<file path="src/rtl/mult_pkg.sv">
// Shared constants and state encoding for the multiplier top and its downstream accumulator.
package mult_pkg;

  localparam int unsigned OP_W   = 32;
  localparam int unsigned PROD_W = 64;
  localparam int unsigned ACC_W  = 72;

  typedef enum logic [0:0] {
    ACC  = 1'b0,
    HOLD = 1'b1
  } acc_state_t;

endpackage

</file>
<file path="src/rtl/prod_accumulator_if.sv">
// Product stream in, frame result out: valid/ready bundle for the product accumulator.
interface prod_accumulator_if #(
  parameter int unsigned PW = 64,
  parameter int unsigned AW = 72,
  parameter int unsigned CW = 8
);

  logic          in_valid;
  logic          in_ready;
  logic [PW-1:0] in_p;
  logic          in_last;
  logic          out_valid;
  logic          out_ready;
  logic [AW-1:0] out_sum;
  logic [CW-1:0] out_count;
  logic          out_ovf;

  modport master (
    output in_valid, in_p, in_last, out_ready,
    input  in_ready, out_valid, out_sum, out_count, out_ovf
  );

  modport slave (
    input  in_valid, in_p, in_last, out_ready,
    output in_ready, out_valid, out_sum, out_count, out_ovf
  );

endinterface

</file>
<file path="src/rtl/prod_accumulator_adder.sv">
// Zero-extending (AW+1)-bit adder; kept separate so synthesis can retime or swap it.
module acc_adder #(
  parameter int unsigned AW = 72,
  parameter int unsigned PW = 64
) (
  input  logic [AW-1:0] a,
  input  logic [PW-1:0] b,
  output logic [AW:0]   sum
);

  assign sum = {1'b0, a} + (AW+1)'(b);

endmodule

</file>
<file path="src/rtl/prod_accumulator.sv">
// Frame accumulator for the multiplier product stream: sums up to LEN beats (or up to
// in_last) and presents {sum, count, overflow} through a valid/ready handshake.
module prod_accumulator
  import mult_pkg::*;
#(
  parameter int unsigned PW  = PROD_W,
  parameter int unsigned AW  = ACC_W,
  parameter int unsigned LEN = 8,
  parameter int unsigned CW  = 8
) (
  input  logic                 clk,
  input  logic                 rst,
  input  logic                 clr,
  prod_accumulator_if.slave    bus
);

  localparam logic [CW-1:0] LEN_C = CW'(LEN);

  acc_state_t    state_q, state_d;
  logic [AW-1:0] acc_q;
  logic [CW-1:0] cnt_q;
  logic          ovf_q;

  logic [AW:0]   add_sum;
  logic [CW-1:0] cnt_inc;
  logic          accept;
  logic          frame_end;
  logic          release_out;

  acc_adder #(.AW(AW), .PW(PW)) u_adder (
    .a   (acc_q),
    .b   (bus.in_p),
    .sum (add_sum)
  );

  assign cnt_inc = cnt_q + CW'(1);

  // The result registers are the accumulator itself: frozen in HOLD, so no separate output copy.
  assign bus.out_sum   = acc_q;
  assign bus.out_count = cnt_q;
  assign bus.out_ovf   = ovf_q;

  // State register.
  always_ff @(posedge clk or negedge rst) begin
    if (!rst) state_q <= ACC;
    else      state_q <= state_d;
  end

  // Next state and handshake outputs; clr forces ACC from either state.
  always_comb begin
    state_d       = state_q;
    bus.in_ready  = 1'b0;
    bus.out_valid = 1'b0;
    accept        = 1'b0;
    frame_end     = 1'b0;
    release_out   = 1'b0;
    unique case (state_q)
      ACC: begin
        bus.in_ready = 1'b1;
        accept       = bus.in_valid & ~clr;
        frame_end    = accept & (bus.in_last | (cnt_inc == LEN_C));
        if (frame_end) state_d = HOLD;
      end
      HOLD: begin
        bus.out_valid = 1'b1;
        release_out   = bus.out_ready;
        if (bus.out_ready) state_d = ACC;
      end
    endcase
    if (clr) state_d = ACC;
  end

  // Accumulator, beat counter and sticky overflow; cleared on abort or on result handoff.
  always_ff @(posedge clk or negedge rst) begin
    if (!rst) begin
      acc_q <= '0;
      cnt_q <= '0;
      ovf_q <= 1'b0;
    end else if (clr || release_out) begin
      acc_q <= '0;
      cnt_q <= '0;
      ovf_q <= 1'b0;
    end else if (accept) begin
      acc_q <= add_sum[AW-1:0];
      cnt_q <= cnt_inc;
      ovf_q <= ovf_q | add_sum[AW];
    end
  end

  // Beat count never passes LEN within a frame.
  always @(posedge clk) begin
    if (rst) assert (cnt_q <= LEN_C);
  end

endmodule

</file>
<file path="src/flat_wrapper.sv">
// flat-port wrapper written by rule: the top's interface ports become plain ports
module prod_accumulator_flat import mult_pkg::*;
#(
  parameter int unsigned PW  = PROD_W,
  parameter int unsigned AW  = ACC_W,
  parameter int unsigned LEN = 8,
  parameter int unsigned CW  = 8
)
  (clk, rst, clr, bus_in_valid, bus_in_p, bus_in_last, bus_out_ready, bus_in_ready, bus_out_valid, bus_out_sum, bus_out_count, bus_out_ovf);
  prod_accumulator_if #(.PW(PW), .AW(AW), .CW(CW)) bus_i ();
  input  logic clk;
  input  logic rst;
  input  logic clr;
  input wire logic [$bits(bus_i.in_valid)-1:0] bus_in_valid;
  input wire logic [$bits(bus_i.in_p)-1:0] bus_in_p;
  input wire logic [$bits(bus_i.in_last)-1:0] bus_in_last;
  input wire logic [$bits(bus_i.out_ready)-1:0] bus_out_ready;
  output wire logic [$bits(bus_i.in_ready)-1:0] bus_in_ready;
  output wire logic [$bits(bus_i.out_valid)-1:0] bus_out_valid;
  output wire logic [$bits(bus_i.out_sum)-1:0] bus_out_sum;
  output wire logic [$bits(bus_i.out_count)-1:0] bus_out_count;
  output wire logic [$bits(bus_i.out_ovf)-1:0] bus_out_ovf;
  assign bus_i.in_valid = bus_in_valid;
  assign bus_i.in_p = bus_in_p;
  assign bus_i.in_last = bus_in_last;
  assign bus_i.out_ready = bus_out_ready;
  assign bus_in_ready = bus_i.in_ready;
  assign bus_out_valid = bus_i.out_valid;
  assign bus_out_sum = bus_i.out_sum;
  assign bus_out_count = bus_i.out_count;
  assign bus_out_ovf = bus_i.out_ovf;
  prod_accumulator #(.PW(PW), .AW(AW), .LEN(LEN), .CW(CW)) u_core (.clk(clk), .rst(rst), .clr(clr), .bus(bus_i));
endmodule
</file>
<file path="config.mk">
export PLATFORM = ihp-sg13g2
export DESIGN_NAME = prod_accumulator_flat
export DESIGN_NICKNAME = d
export VERILOG_FILES = /design/src/rtl/mult_pkg.sv /design/src/rtl/prod_accumulator_if.sv /design/src/rtl/prod_accumulator_adder.sv /design/src/rtl/prod_accumulator.sv /design/src/flat_wrapper.sv
export SDC_FILE = /design/constraint.sdc
export NUM_CORES = 1
export LEC_CHECK = 0
export BUFFER_PORTS_ARGS = -buffer_cell sg13g2_buf_2
export CAP_MARGIN = 20
export CORE_AREA = 20 20 187 190
export DETAILED_ROUTE_END_ITERATION = 12
export DIE_AREA = 0 0 207 210
export PLACE_DENSITY = 0.79
export SLEW_MARGIN = 30
export SYNTH_ARGS = -nofsm -noshare
export SYNTH_HDL_FRONTEND = slang
export SYNTH_SLANG_ARGS = --single-unit
</file>
<file path="constraint.sdc">
create_clock -name clk -period 2.1 [get_ports clk]
set_clock_uncertainty 0.05 [all_clocks]
set_input_delay 0.21 -clock clk [delete_from_list [all_inputs] [get_ports clk]]
set_output_delay 0.21 -clock clk [all_outputs]
set_load 0.005 [all_outputs]
</file>
==> key figures, run 1 <==
Outcome
  – Outcome: finished with violations
  – Failing checks: max-fanout violations, negative setup slack

STA
  – RSZ-0062 raised after global routing: yes
  – WHS: roughly 0.056 ns
  – Max Transition Viols Final: 0
  – Final worst-path cycle share: 113%
  – Pins over their fanout limit: 1
  – Setup WS post-layout: -0.278 ns
  – Worst slew pin tran: 0.408 ns
  – Final Hold Vio Count: 0
  – Final setup viols: 34
  – Period minus WS final: around 2.4 ns
  – Total negative slack: -4.33 ns
  – Fmax: ~420 MHz
  – Slew Limit Headroom: 83.7%

Yosys
  – Post-Synthesis Cell Area: roughly 15000 um2
  – Simple-gate area share of the yosys netlist: between 20 and 30%
  – Compound-Gate Fraction of Synth Area: around 23%
  – Seq/Total Area, Yosys: a little over a quarter
  – Synth area leader: dfrbpq_1
  – Mean post-synth cell area: 12.2 um2
  – Syn Nets: between 1000 and 1500
  – Synth top area cells: dfrbpq_1 (27%), o21ai_1 (8.9%), nor2_1 (6.6%)
  – Post-synthesis xor/xnor area fraction: 10.7%
  – Gate Count Post-Synth: 1216
  – Synth Register Bits: 82
  – Synth cell types: 32
  – Yosys top cell area share: between 20 and 30%
  – Warnings from Yosys: 1
  – Mux cell area share after synthesis: less than 1%
  – Main combinational cell family by area after synthesis: simple AND/OR/NAND/NOR gates

Clock tree
  – H-tree Lvls: 4
  – CTS tree: built
  – Bufs on Longest Clock Path: 2
  – Root Buffer: buf_8
  – CTS Hold Bufs: 0
  – Clock latency at the later pin of the worst-skew pair: roughly 0.30 ns
  – CTS buffer count: 17
  – Worst-path clk slew: approximately 0.03 ns
  – CTS Sinks: 82

Layout
  – Share of cells above drive strength 1: a little under a fifth
  – Nets@finish: about 1700
  – Syn-to-layout area delta: 31.4%
  – Post-route cell area: approximately 20000 um2
  – Commonest non-fill, non-tap cell in the layout: buf_1
  – Ant. Diodes: 0
  – Layout Cells excl Fill: 1680
  – Most frequent cells in the layout: buf_1 (343), buf_2 (201), o21ai_1 (146)

Placement
  – Placement Cell Area: 17800 um2
  – Post-DP HPWL: 29.8 mm
  – PortBufs: 152
  – Global placement routability congestion: 0.549
  – Placed Cells: 1589

Die
  – Rows: between 40 and 50
  – I/O pin count: approximately 150
  – # Taps: 0
  – Die Height: around 210 um
  – Die footprint: 43500 um2
  – Core Box Area: approximately 28000 um2
  – Die width: 207 um
  – Starting Density: 53.6%

Drt
  – Routed len/inst: 23.2 um
  – Pre-antenna DRT Iters: 5
  – DRC Markers: 0
  – Routed vias/inst: roughly 6.0
  – Antenna violation net count after detailed routing: 0
  – DR vias: just over 10000
  – Initial DRC count: roughly 600
  – Final wirelength: around 40 mm

Global route
  – Grt ovf: 0
  – Vias in the first global route: ~9600
  – Initial antenna violation count: 0
  – First-pass GRT wire length: around 60 mm
  – Global Route Usage Sum: 11.7%
  – Largest net degree at the start of global routing: 17

Pwr
  – VDD IR max: 13.1 mV
  – Power per standard cell area: ~300 nW/um2
  – Leakage power figure: about 640 nW

Worst setup path
  – CP required: about 2.2 ns
  – Crit Path Class: reg -> reg
  – Crit path DAT: roughly 2.5 ns
  – Worst setup EP type: flip-flop
  – Worst-path maximum fanout: 6
  – Startpoint types: flip-flop

Flow run
  – Max-Cap Viols: 0

Min path
  – Hold Crit Class: in -> reg
## critical path: stages (launching register included)
cell and delay (ns):
dfrbpq_2 0.19, xnor2_1 0.12, nor4_2 0.27, buf_1 0.13, nor2b_2 0.10, nand4_1 0.11, or4_1 0.19, o21ai_1 0.10
buf_2 0.13, a21o_1 0.13, a22oi_1 0.09, a221oi_1 0.12, nand3b_1 0.14, nand2b_2 0.12, a221oi_1 0.07, or4_1 0.19
## area by class of cell
type                            count  area [um2]
Multi-Input combinational cell    936        9600
Fill cell                        1399        8200
Timing Repair Buffer              560        4650
Sequential cell                    82        4030
Clock buffer                       17         749
Inverter                           71         388
Clock inverter                     14        76.2
## Yosys cell counts, drive strengths merged
library cell / n
xnor2: 66
a21oi: 77
a221oi: 25
inv: 71
or4: 6
nor2: 134
a22oi: 48
and2: 40
nand4: 13
nand3b: 9
and4: 2
or3: 19
nor2b: 8
buf: 127
nor3: 41
dfrbpq: 82
o21ai: 146
xor2: 43
nand2b: 17
a21o: 40
nor4: 21
nand3: 30
and3: 11
nand2: 111
mux2: 1
or2: 28
## routing by layer
layer / vias to the layer above / track usage [%] / wire [um]
Metal4: 4 / 0.726 / 2530
Metal1: 5115 / - / -
Metal2: 4506 / 29.2 / 19900
Metal5: - / 0 / 17
Metal3: 431 / 17.9 / 16500
## path summary, 6_finish.rpt
| kind | cells after the start | from | end | slack, ns |
|---|---|---|---|---|
| min | 3 | bus_in_valid | u_core.state_q | 0.06 |
| min in group asynchronous | 1 | rst | u_core.bus.out_count[1] | 0.08 |
| max reg2reg | 15 | u_core.bus.out_sum[22] | u_core.bus.out_sum[59] | -0.28 |
| min reg2reg | 2 | u_core.bus.out_ovf | u_core.bus.out_ovf | 0.24 |
| max | 15 | u_core.bus.out_sum[22] | u_core.bus.out_sum[59] | -0.28 |
| max in group asynchronous | 4 | rst | u_core.bus.out_sum[55] | 1.26 |
## state kept, by name, indices dropped and copies added, names as in the netlist
register / flops
u_core.bus.out_sum: 72
u_core.bus.out_count: 8
u_core.bus.out_ovf: 1
u_core.state_q: 1
## power breakdown
part / switching, mW / internal [mW]
combinational: 0.966 / 0.799
clock: 0.570 / 1.16
sequential: 0.109 / 2.33
## cell families after synthesis
logic type	count (synthesis)
buf+inv	198
mux	1
flops	82
xor+xnor	109
compound gates	336
simple gates	490
## per-stage QoR
stage	setup WS, ns	total power, mW	utilization (%)
after floorplan	-0.0906	3.42	-
after global placement	-0.236	3.98	64.1
after detailed placement	-0.311	4.03	64.1
after CTS	-0.173	5.84	69.0
after global routing	-0.404	6.21	70.4
final	-0.278	5.93	70.4
## timing repair
action,in CTS,in global routing
resized for setup,33,67
endpoints found under the setup margin,36,52
pin swaps,42,100
setup buffers,52,41
Note: power is estimated with default switching activity, not from simulation.
==> run 2: changes to the inputs <==
--- a/config.mk
+++ b/config.mk
@@ -11,6 +11,7 @@
 export DETAILED_ROUTE_END_ITERATION = 12
 export DIE_AREA = 0 0 207 210
 export PLACE_DENSITY = 0.79
+export SETUP_SLACK_MARGIN = 0.02
 export SLEW_MARGIN = 30
 export SYNTH_ARGS = -nofsm -noshare
 export SYNTH_HDL_FRONTEND = slang
==> run 2 against run 1 <==
Effect of this change:
- via count fell by 1.6%
- cell area decreased by 1.2%
- the flow still finishes with violations (max-fanout violations, negative setup slack)
- wire length shrank 2.7%
- power is 0.70% lower
- hold slack better by 0.0073 ns
- largest cell class unchanged
- sequential cell count stayed put
- largest power group unchanged
- clock power hardly changed
- setup slack better by 0.10 ns
==> key figures, run 2 (synthesized netlist as in run 1, its figures left out) <==
Global route
  – Grt ovf: 0 (unchanged)
  – Initial antenna violation count: 0 (unchanged)
  – Vias in the first global route: 9541 (-0.55%)
  – First-pass GRT wire length: 59.4 mm (-1.7%)
  – Largest net degree at the start of global routing: 17 (unchanged)
  – Global Route Usage Sum: 11.4% (-0.24 points)

Worst setup path
  – Worst r2r path cells: 16 (+1)
  – Worst-path maximum fanout: 5 (-1)
  – Reg2reg end: u_core.bus.out_sum[68]
  – Reg2reg start: u_core.bus.out_sum[23]
  – Crit path DAT: 2.41 ns (-0.10 ns)
  – Critical path origin: u_core.bus.out_sum[23]
  – Crit Path Class: reg -> reg
  – CP required: 2.23 ns (about the same)
  – Worst setup EP type: flip-flop
  – Register-to-register setup slack: -0.18 ns (+0.10 ns)
  – Startpoint types: flip-flop

Outcome
  – Failing checks: max-fanout violations, negative setup slack
  – Outcome: finished with violations

Drt
  – Routed vias/inst: 5.97 (-0.29%)
  – Routed len/inst: 22.9 um (-1.4%)
  – DRC Markers: 0 (unchanged)
  – Metal2 WL: 19.1 mm (-4.2%)
  – Routed wl Metal4: 2.30 mm (-9.3%)
  – Pre-antenna DRT Iters: 5 (unchanged)
  – DR vias: 9896 (-1.6%)
  – Antenna violation net count after detailed routing: 0 (unchanged)
  – Initial DRC count: 522 (-13%)
  – WL Metal3: 16.5 mm (-0.15%)
  – Final wirelength: 38.0 mm (-2.7%)

Pwr
  – Logic pwr share: 29.1% (-0.6 points)
  – Part of the power in registers: 41.4% (+0.3 points)
  – Switching portion of total power: 27.6% (-0.13 points)
  – VDD IR max: 7.34 mV (-44%)
  – Clock power frac: 29.5% (+0.3 points)
  – Internal Power: 4.27 mW (-0.51%)
  – Leakage power figure: 650 nW (+2.2%)
  – Power per standard cell area: 306 nW/um2 (+0.53%)
  – Switch Pwr: 1.63 mW (-1.2%)

STA
  – Slew Limit Headroom: 86.9% (+3.2 points)
  – Period minus WS final: 2.28 ns (-0.100 ns)
  – RSZ-0062 raised after global routing: yes
  – Setup WS post-layout: -0.178 ns (+0.100 ns)
  – Fmax: 439 MHz (+4.4%)
  – Final worst-path cycle share: 108% (-4.8 points)
  – Pins over their fanout limit: 1 (unchanged)
  – WHS: 0.0630 ns (+0.00732 ns)
  – Final Hold Vio Count: 0 (unchanged)
  – Worst slew pin tran: 0.328 ns (-0.0805 ns)
  – Max Transition Viols Final: 0 (unchanged)
  – Final setup viols: 31 (-8.8%)

Die
  – Core Box Area: 27700 um2 (unchanged)
  – Die footprint: 43500 um2 (unchanged)
  – I/O pin count: 153 (unchanged)
  – Rows: 44 (unchanged)
  – Die Height: 210 um (unchanged)
  – # Taps: 0 (unchanged)
  – Starting Density: 53.6% (unchanged)
  – Die width: 207 um (unchanged)

Clock tree
  – CTS Hold Bufs: 0 (unchanged)
  – CTS Sinks: 82 (unchanged)
  – Clock latency at the later pin of the worst-skew pair: 0.30 ns (about the same)
  – Worst-path clk slew: 0.03 ns (about the same)
  – Bufs on Longest Clock Path: 2 (unchanged)
  – CTS tree: built
  – Root Buffer: buf_8
  – CTS buffer count: 17 (unchanged)
  – H-tree Lvls: 4 (unchanged)

Layout
  – Most frequent cells in the layout: buf_1 (323), buf_2 (203), o21ai_1 (146)
  – Multi-input logic area: 9570 um2 (-0.36%)
  – Syn-to-layout area delta: 29.8%
  – Fillers: 1391 (-0.57%)
  – Reg area: 4030 um2 (unchanged)
  – Ant. Diodes: 0 (unchanged)
  – Nets@finish: 1716 (-1.3%)
  – Commonest non-fill, non-tap cell in the layout: buf_1
  – Max FFs per register: 72 (unchanged)
  – Share of cells above drive strength 1: 17.6% (-0.48 points)

Min path
  – Hold Crit Class: in -> reg
  – Worst Hold Path EP: u_core.state_q
  – Hold Path Origin: bus_in_valid
  – Min-Delay Path Depth: 3 (unchanged)

Placement
  – Setup WS pre-CTS: -0.247 ns (+0.0642 ns)
  – Global placement routability congestion: 0.559 (+1.8%)
  – PortBufs: 152 (unchanged)
  – Post-DP HPWL: 30.0 mm (+0.90%)

Flow run
  – Max-Cap Viols: 0 (unchanged)
## run 2: stage by stage
step                util, %  area [um2]  cells  power [mW]  setup TNS [ns]
floorplan                 -       14900   1216        3.42          -0.187
finish                 69.5       19300   1658        5.89           -3.22
CTS                    68.4       19000   1649        5.84           -1.97
global placement       64.2       17800   1588        4.00           -3.86
global route           69.5       19300   1658        6.17           -9.30
detailed placement     64.2       17800   1588        4.05           -5.44
## run 2: power groups by stage
stage | combinational [mW] | sequential (mW) | clock (mW)
after CTS | 1.64 | 2.44 | 1.76
after global routing | 1.89 | 2.46 | 1.82
after floorplan | 1.01 | 2.41 | 0
after global placement | 1.55 | 2.45 | 0
after detailed placement | 1.60 | 2.45 | 0
final | 1.71 | 2.44 | 1.74
## run 2: repair_timing
action,CTS,global route
setup buffers,31,17
resized for setup,28,48
setup endpoints to repair,35,49
pin swaps,34,58
gates cloned,0,0
## run 2: area by class of cell
type,count,area share [%]
clock buffers,17,3.89
multi-input cells,936,49.7
clock inverters,14,0.396
repair buffers,538,23.1
flip-flops and latches,82,20.9
inverters,71,2.02
## run 2: layer usage
layer	share of wire [%]	vias to the layer above	track usage, %
Metal5	0.13	-	0
Metal4	6.1	10	0.836
Metal3	44	403	18.1
Metal2	50	4420	27.7
Metal1	-	5063	-
## run 2: worst max-delay path, cell delays in order, from the launching register on
cell and delay [ns]:
dfrbpq_1 0.21, xnor2_1 0.13, nor4_2 0.22, nand4_1 0.14, buf_2 0.13, nor4_2 0.10, a22oi_1 0.17, and3_1 0.14
a21oi_2 0.11, o21ai_1 0.12, a22oi_1 0.14, o21ai_1 0.08, buf_2 0.12, buf_1 0.10, nor2_2 0.06, xnor2_1 0.09
nor2_1 0.04
## run 2: worst max path at each step
stage | to | cells after the start
2_1_floorplan | u_core.bus.out_sum[48] | 15
3_3_place_gp | u_core.bus.out_sum[71] | 16
3_5_place_dp | u_core.bus.out_sum[47] | 15
4_1_cts | u_core.bus.out_sum[59] | 15
5_1_grt | u_core.bus.out_sum[68] | 16
6_report | u_core.bus.out_sum[68] | 16
==> run 3: changes to the inputs <==
--- a/config.mk
+++ b/config.mk
@@ -5,11 +5,12 @@
 export SDC_FILE = /design/constraint.sdc
 export NUM_CORES = 1
 export LEC_CHECK = 0
+export ABC_AREA = 1
 export BUFFER_PORTS_ARGS = -buffer_cell sg13g2_buf_2
 export CAP_MARGIN = 20
-export CORE_AREA = 20 20 187 190
+export CORE_AREA = 20 20 174 177
 export DETAILED_ROUTE_END_ITERATION = 12
-export DIE_AREA = 0 0 207 210
+export DIE_AREA = 0 0 194 197
 export PLACE_DENSITY = 0.79
 export SETUP_SLACK_MARGIN = 0.02
 export SLEW_MARGIN = 30
==> run 3 against run 2 <==
Effect of this change:
- the flow still finishes with violations (max-fanout violations, negative setup slack)
- count of clock-buffer cells in the layout did not move
- global-route usage fell by 0.92 points
- first-iteration DRC count fell by 14%
- sequential share of layout area rose by 3.9 points
- sequential cell count did not move
- sequential power fell by 2%
- cell area fell by 16%
- clock power barely moved
- critical path type unchanged
- critical endpoint is now u_core.bus.out_sum[1]
- largest power group unchanged
==> key figures, run 3 <==
Yosys
  – Seq/Total Area, Yosys: 33.0% (+6.0 points)
  – Synth cell types: 29 (-9.4%)
  – Yosys top cell area share: 33.0% (+6.0 points)
  – Synth top area cells: dfrbpq_1 (33%), a21oi_1 (12%), nand2_1 (10%)
  – Synth Register Bits: 82 (unchanged)
  – Syn Nets: 1173 (-8.8%)
  – Synth area leader: dfrbpq_1
  – Most common cell in the netlist: inv_1
  – Main flop type after synthesis: dfrbpq_1
  – Gate Count Post-Synth: 1103 (-9.3%)
  – Post-Synthesis Cell Area: 12200 um2 (-18%)
  – Warnings from Yosys: 1 (unchanged)
  – Mean post-synth cell area: 11.0 um2 (-9.7%)
  – Post-synth top cells: inv_1 (194), nand2_1 (171), nor2_1 (169), a21oi_1 (159), o21ai_1 (127)

Drt
  – Pre-antenna DRT Iters: 5 (unchanged)
  – Antenna violation net count after detailed routing: 0 (unchanged)
  – WL Metal3: 13.4 mm (-19%)
  – Routed wl Metal4: 1.63 mm (-29%)
  – Initial DRC count: 450 (-14%)
  – Metal2 WL: 16.5 mm (-14%)
  – Routed len/inst: 21.1 um (-7.9%)
  – Final wirelength: 31.5 mm (-17%)
  – DRC Markers: 0 (unchanged)
  – Routed vias/inst: 5.48 (-8.2%)
  – DR vias: 8180 (-17%)

Layout
  – Nets@finish: 1551 (-9.6%)
  – Layout Cells excl Fill: 1493 (-10%)
  – Fillers: 1243 (-11%)
  – Ant. Diodes: 0 (unchanged)
  – Max FFs per register: 72 (unchanged)
  – Syn-to-layout area delta: 33.1%
  – Commonest non-fill, non-tap cell in the layout: inv_1
  – Multi-input logic area: 7210 um2 (-25%)
  – Most frequent cells in the layout: inv_1 (208), buf_1 (194), buf_2 (177)
  – Final Util: 69.7% (+0.15 points)
  – Share of cells above drive strength 1: 20.8% (+3.3 points)
  – Reg area: 4020 um2 (-0.31%)
  – Post-route cell area: 16200 um2 (-16%)

Die
  – Starting Density: 52.4% (-1.2 points)
  – Die footprint: 38200 um2 (-12%)
  – I/O pin count: 153 (unchanged)
  – # Taps: 0 (unchanged)
  – Die Height: 197 um (-6.2%)
  – Core Box Area: 23200 um2 (-16%)
  – Die width: 194 um (-6.3%)
  – Rows: 40 (-9.1%)

Pwr
  – Total power: 5.29 mW (-10%)
  – Leakage power figure: 532 nW (-18%)
  – Part of the power in registers: 45.1% (+3.7 points)
  – Switching portion of total power: 25.5% (-2.1 points)
  – Switch Pwr: 1.35 mW (-17%)
  – Internal Power: 3.94 mW (-7.6%)
  – Clock power frac: 32.4% (+2.9 points)
  – Power per standard cell area: 327 nW/um2 (+6.8%)
  – VDD IR max: 6.60 mV (-10%)
  – Logic pwr share: 22.5% (-6.6 points)

Worst setup path
  – Crit Path Class: reg -> reg
  – Top cell by count, worst path: buf_1
  – Worst-path maximum fanout: 4 (-1)
  – Crit path DAT: 3.16 ns (+0.75 ns)
  – CP required: 2.24 ns (about the same)
  – Reg2reg start: u_core.bus.out_sum[1]
  – Worst r2r path cells: 36 (+20)
  – Reg2reg end: u_core.bus.out_sum[1]
  – Max stage delay on crit path: 0.20 ns (-0.02 ns)
  – Crit-path slowest cell: dfrbpq_2
  – Register-to-register setup slack: -0.92 ns (-0.75 ns)
  – Startpoint types: flip-flop
  – Worst setup EP type: flip-flop

Placement
  – Setup WS pre-CTS: -0.651 ns (-0.404 ns)
  – Global placement routability congestion: 0.519 (-7.1%)
  – PortBufs: 152 (unchanged)
  – Placement Cell Area: 14800 um2 (-17%)
  – Post-DP HPWL: 24.7 mm (-18%)
  – Placed Cells: 1416 (-11%)

Clock tree
  – CTS buffer count: 17 (unchanged)
  – CTS tree: built
  – H-tree Lvls: 4 (unchanged)
  – CTS Hold Bufs: 0 (unchanged)
  – Bufs on Longest Clock Path: 2 (unchanged)
  – CTS Sinks: 82 (unchanged)
  – Worst-path clk slew: 0.03 ns (about the same)
  – Clock latency at the later pin of the worst-skew pair: 0.30 ns (about the same)
  – Root Buffer: buf_8

STA
  – Total negative slack: -17.24 ns (-14.02 ns)
  – Slew Limit Headroom: 89.2% (+2.2 points)
  – Pins over their fanout limit: 1 (unchanged)
  – Period minus WS final: 3.02 ns (+0.747 ns)
  – Setup WS post-layout: -0.924 ns (-0.747 ns)
  – Final Hold Vio Count: 0 (unchanged)
  – Fmax: 331 MHz (-25%)
  – WHS: 0.0764 ns (+0.0134 ns)
  – Final worst-path cycle share: 144% (+36 points)
  – Final setup viols: 43 (+39%)
  – Max Transition Viols Final: 0 (unchanged)
  – Worst slew pin tran: 0.272 ns (-0.0559 ns)
  – RSZ-0062 raised after global routing: yes

Global route
  – Global Route Usage Sum: 10.5% (-0.92 points)
  – Largest net degree at the start of global routing: 17 (unchanged)
  – Vias in the first global route: 7847 (-18%)
  – First-pass GRT wire length: 47.0 mm (-21%)
  – Grt ovf: 0 (unchanged)
  – Initial antenna violation count: 0 (unchanged)

Flow run
  – Max-Cap Viols: 0 (unchanged)

Outcome
  – Failing checks: max-fanout violations, negative setup slack
  – Outcome: finished with violations

Min path
  – Hold Crit Class: in -> async
[run 3: cell count changes in the layout (fill, tap and decap cells not counted), moves of 41 or more]
cell     previous run  this run
nor2_1            126       167
inv_1              84       208
nor2b_1             7        49
a22oi_1            48         2
a21oi_1            58       148
xnor2_1            66         1
buf_1             323       194
nand2_2             2        90
[run 3: logic make-up (layout without fill, tap and decap cells)]
kind of cell	Yosys count	after routing	synth area share (%)
compound gates	302	302	23.1
simple gates	504	504	33.5
xor+xnor	6	6	0.716
flops	82	82	33.0
buf+inv	209	599	9.66
[run 3: timing repair]
action / CTS / global route
gates resized for setup: 18 / 33
setup endpoints to repair: 42 / 48
pin swaps: 3 / 17
setup buffers: 4 / 46
[run 3: area by class of cell]
class,instances,share of cell area (%)
multi-input combinational,812,44.5
sequential,82,24.8
timing repair buffer,374,19.0
inverter,194,6.52
clock buffer,17,4.63
clock inverter,14,0.471
[run 3: routing by layer]
| metal | global-route usage (%) | up-vias | share of wire, % |
|---|---|---|---|
| Metal4 | 0.230 | 0 | 5.2 |
| Metal5 | 0 | - | 0 |
| Metal3 | 16.8 | 242 | 43 |
| Metal1 | - | 4346 | - |
| Metal2 | 25.8 | 3592 | 52 |
[run 3: worst max-delay path by stage]
| stage | start | endpoint | slack, ns |
|---|---|---|---|
| after floorplan | bus_in_p[0] | u_core.bus.out_sum[71] | -0.50 |
| final | u_core.bus.out_sum[1] | u_core.bus.out_sum[1] | -0.92 |
| after global placement | bus_in_p[0] | u_core.bus.out_sum[62] | -0.56 |
| after detailed placement | bus_in_p[0] | u_core.bus.out_ovf | -0.65 |
| after CTS | u_core.bus.out_sum[0] | u_core.bus.out_sum[71] | -0.58 |
| after global routing | u_core.bus.out_sum[1] | u_core.bus.out_sum[1] | -1.05 |
[run 3: power groups by stage]
stage	combinational [mW]	clock, mW	sequential [mW]
6_report	1.19	1.72	2.38
3_3_place_gp	1.07	0	2.40
3_5_place_dp	1.10	0	2.40
5_1_grt	1.33	1.81	2.40
4_1_cts	1.12	1.74	2.38
2_1_floorplan	0.627	0	2.39
[run 3: critical path: cells and delay by family, from the launching register on]
family	cells	cell delay, ns
buffers and inverters	31	2.34
flip-flops	1	0.20
AO/OA/AOI/OAI	3	0.22
AND/OR/NAND/NOR	2	0.11
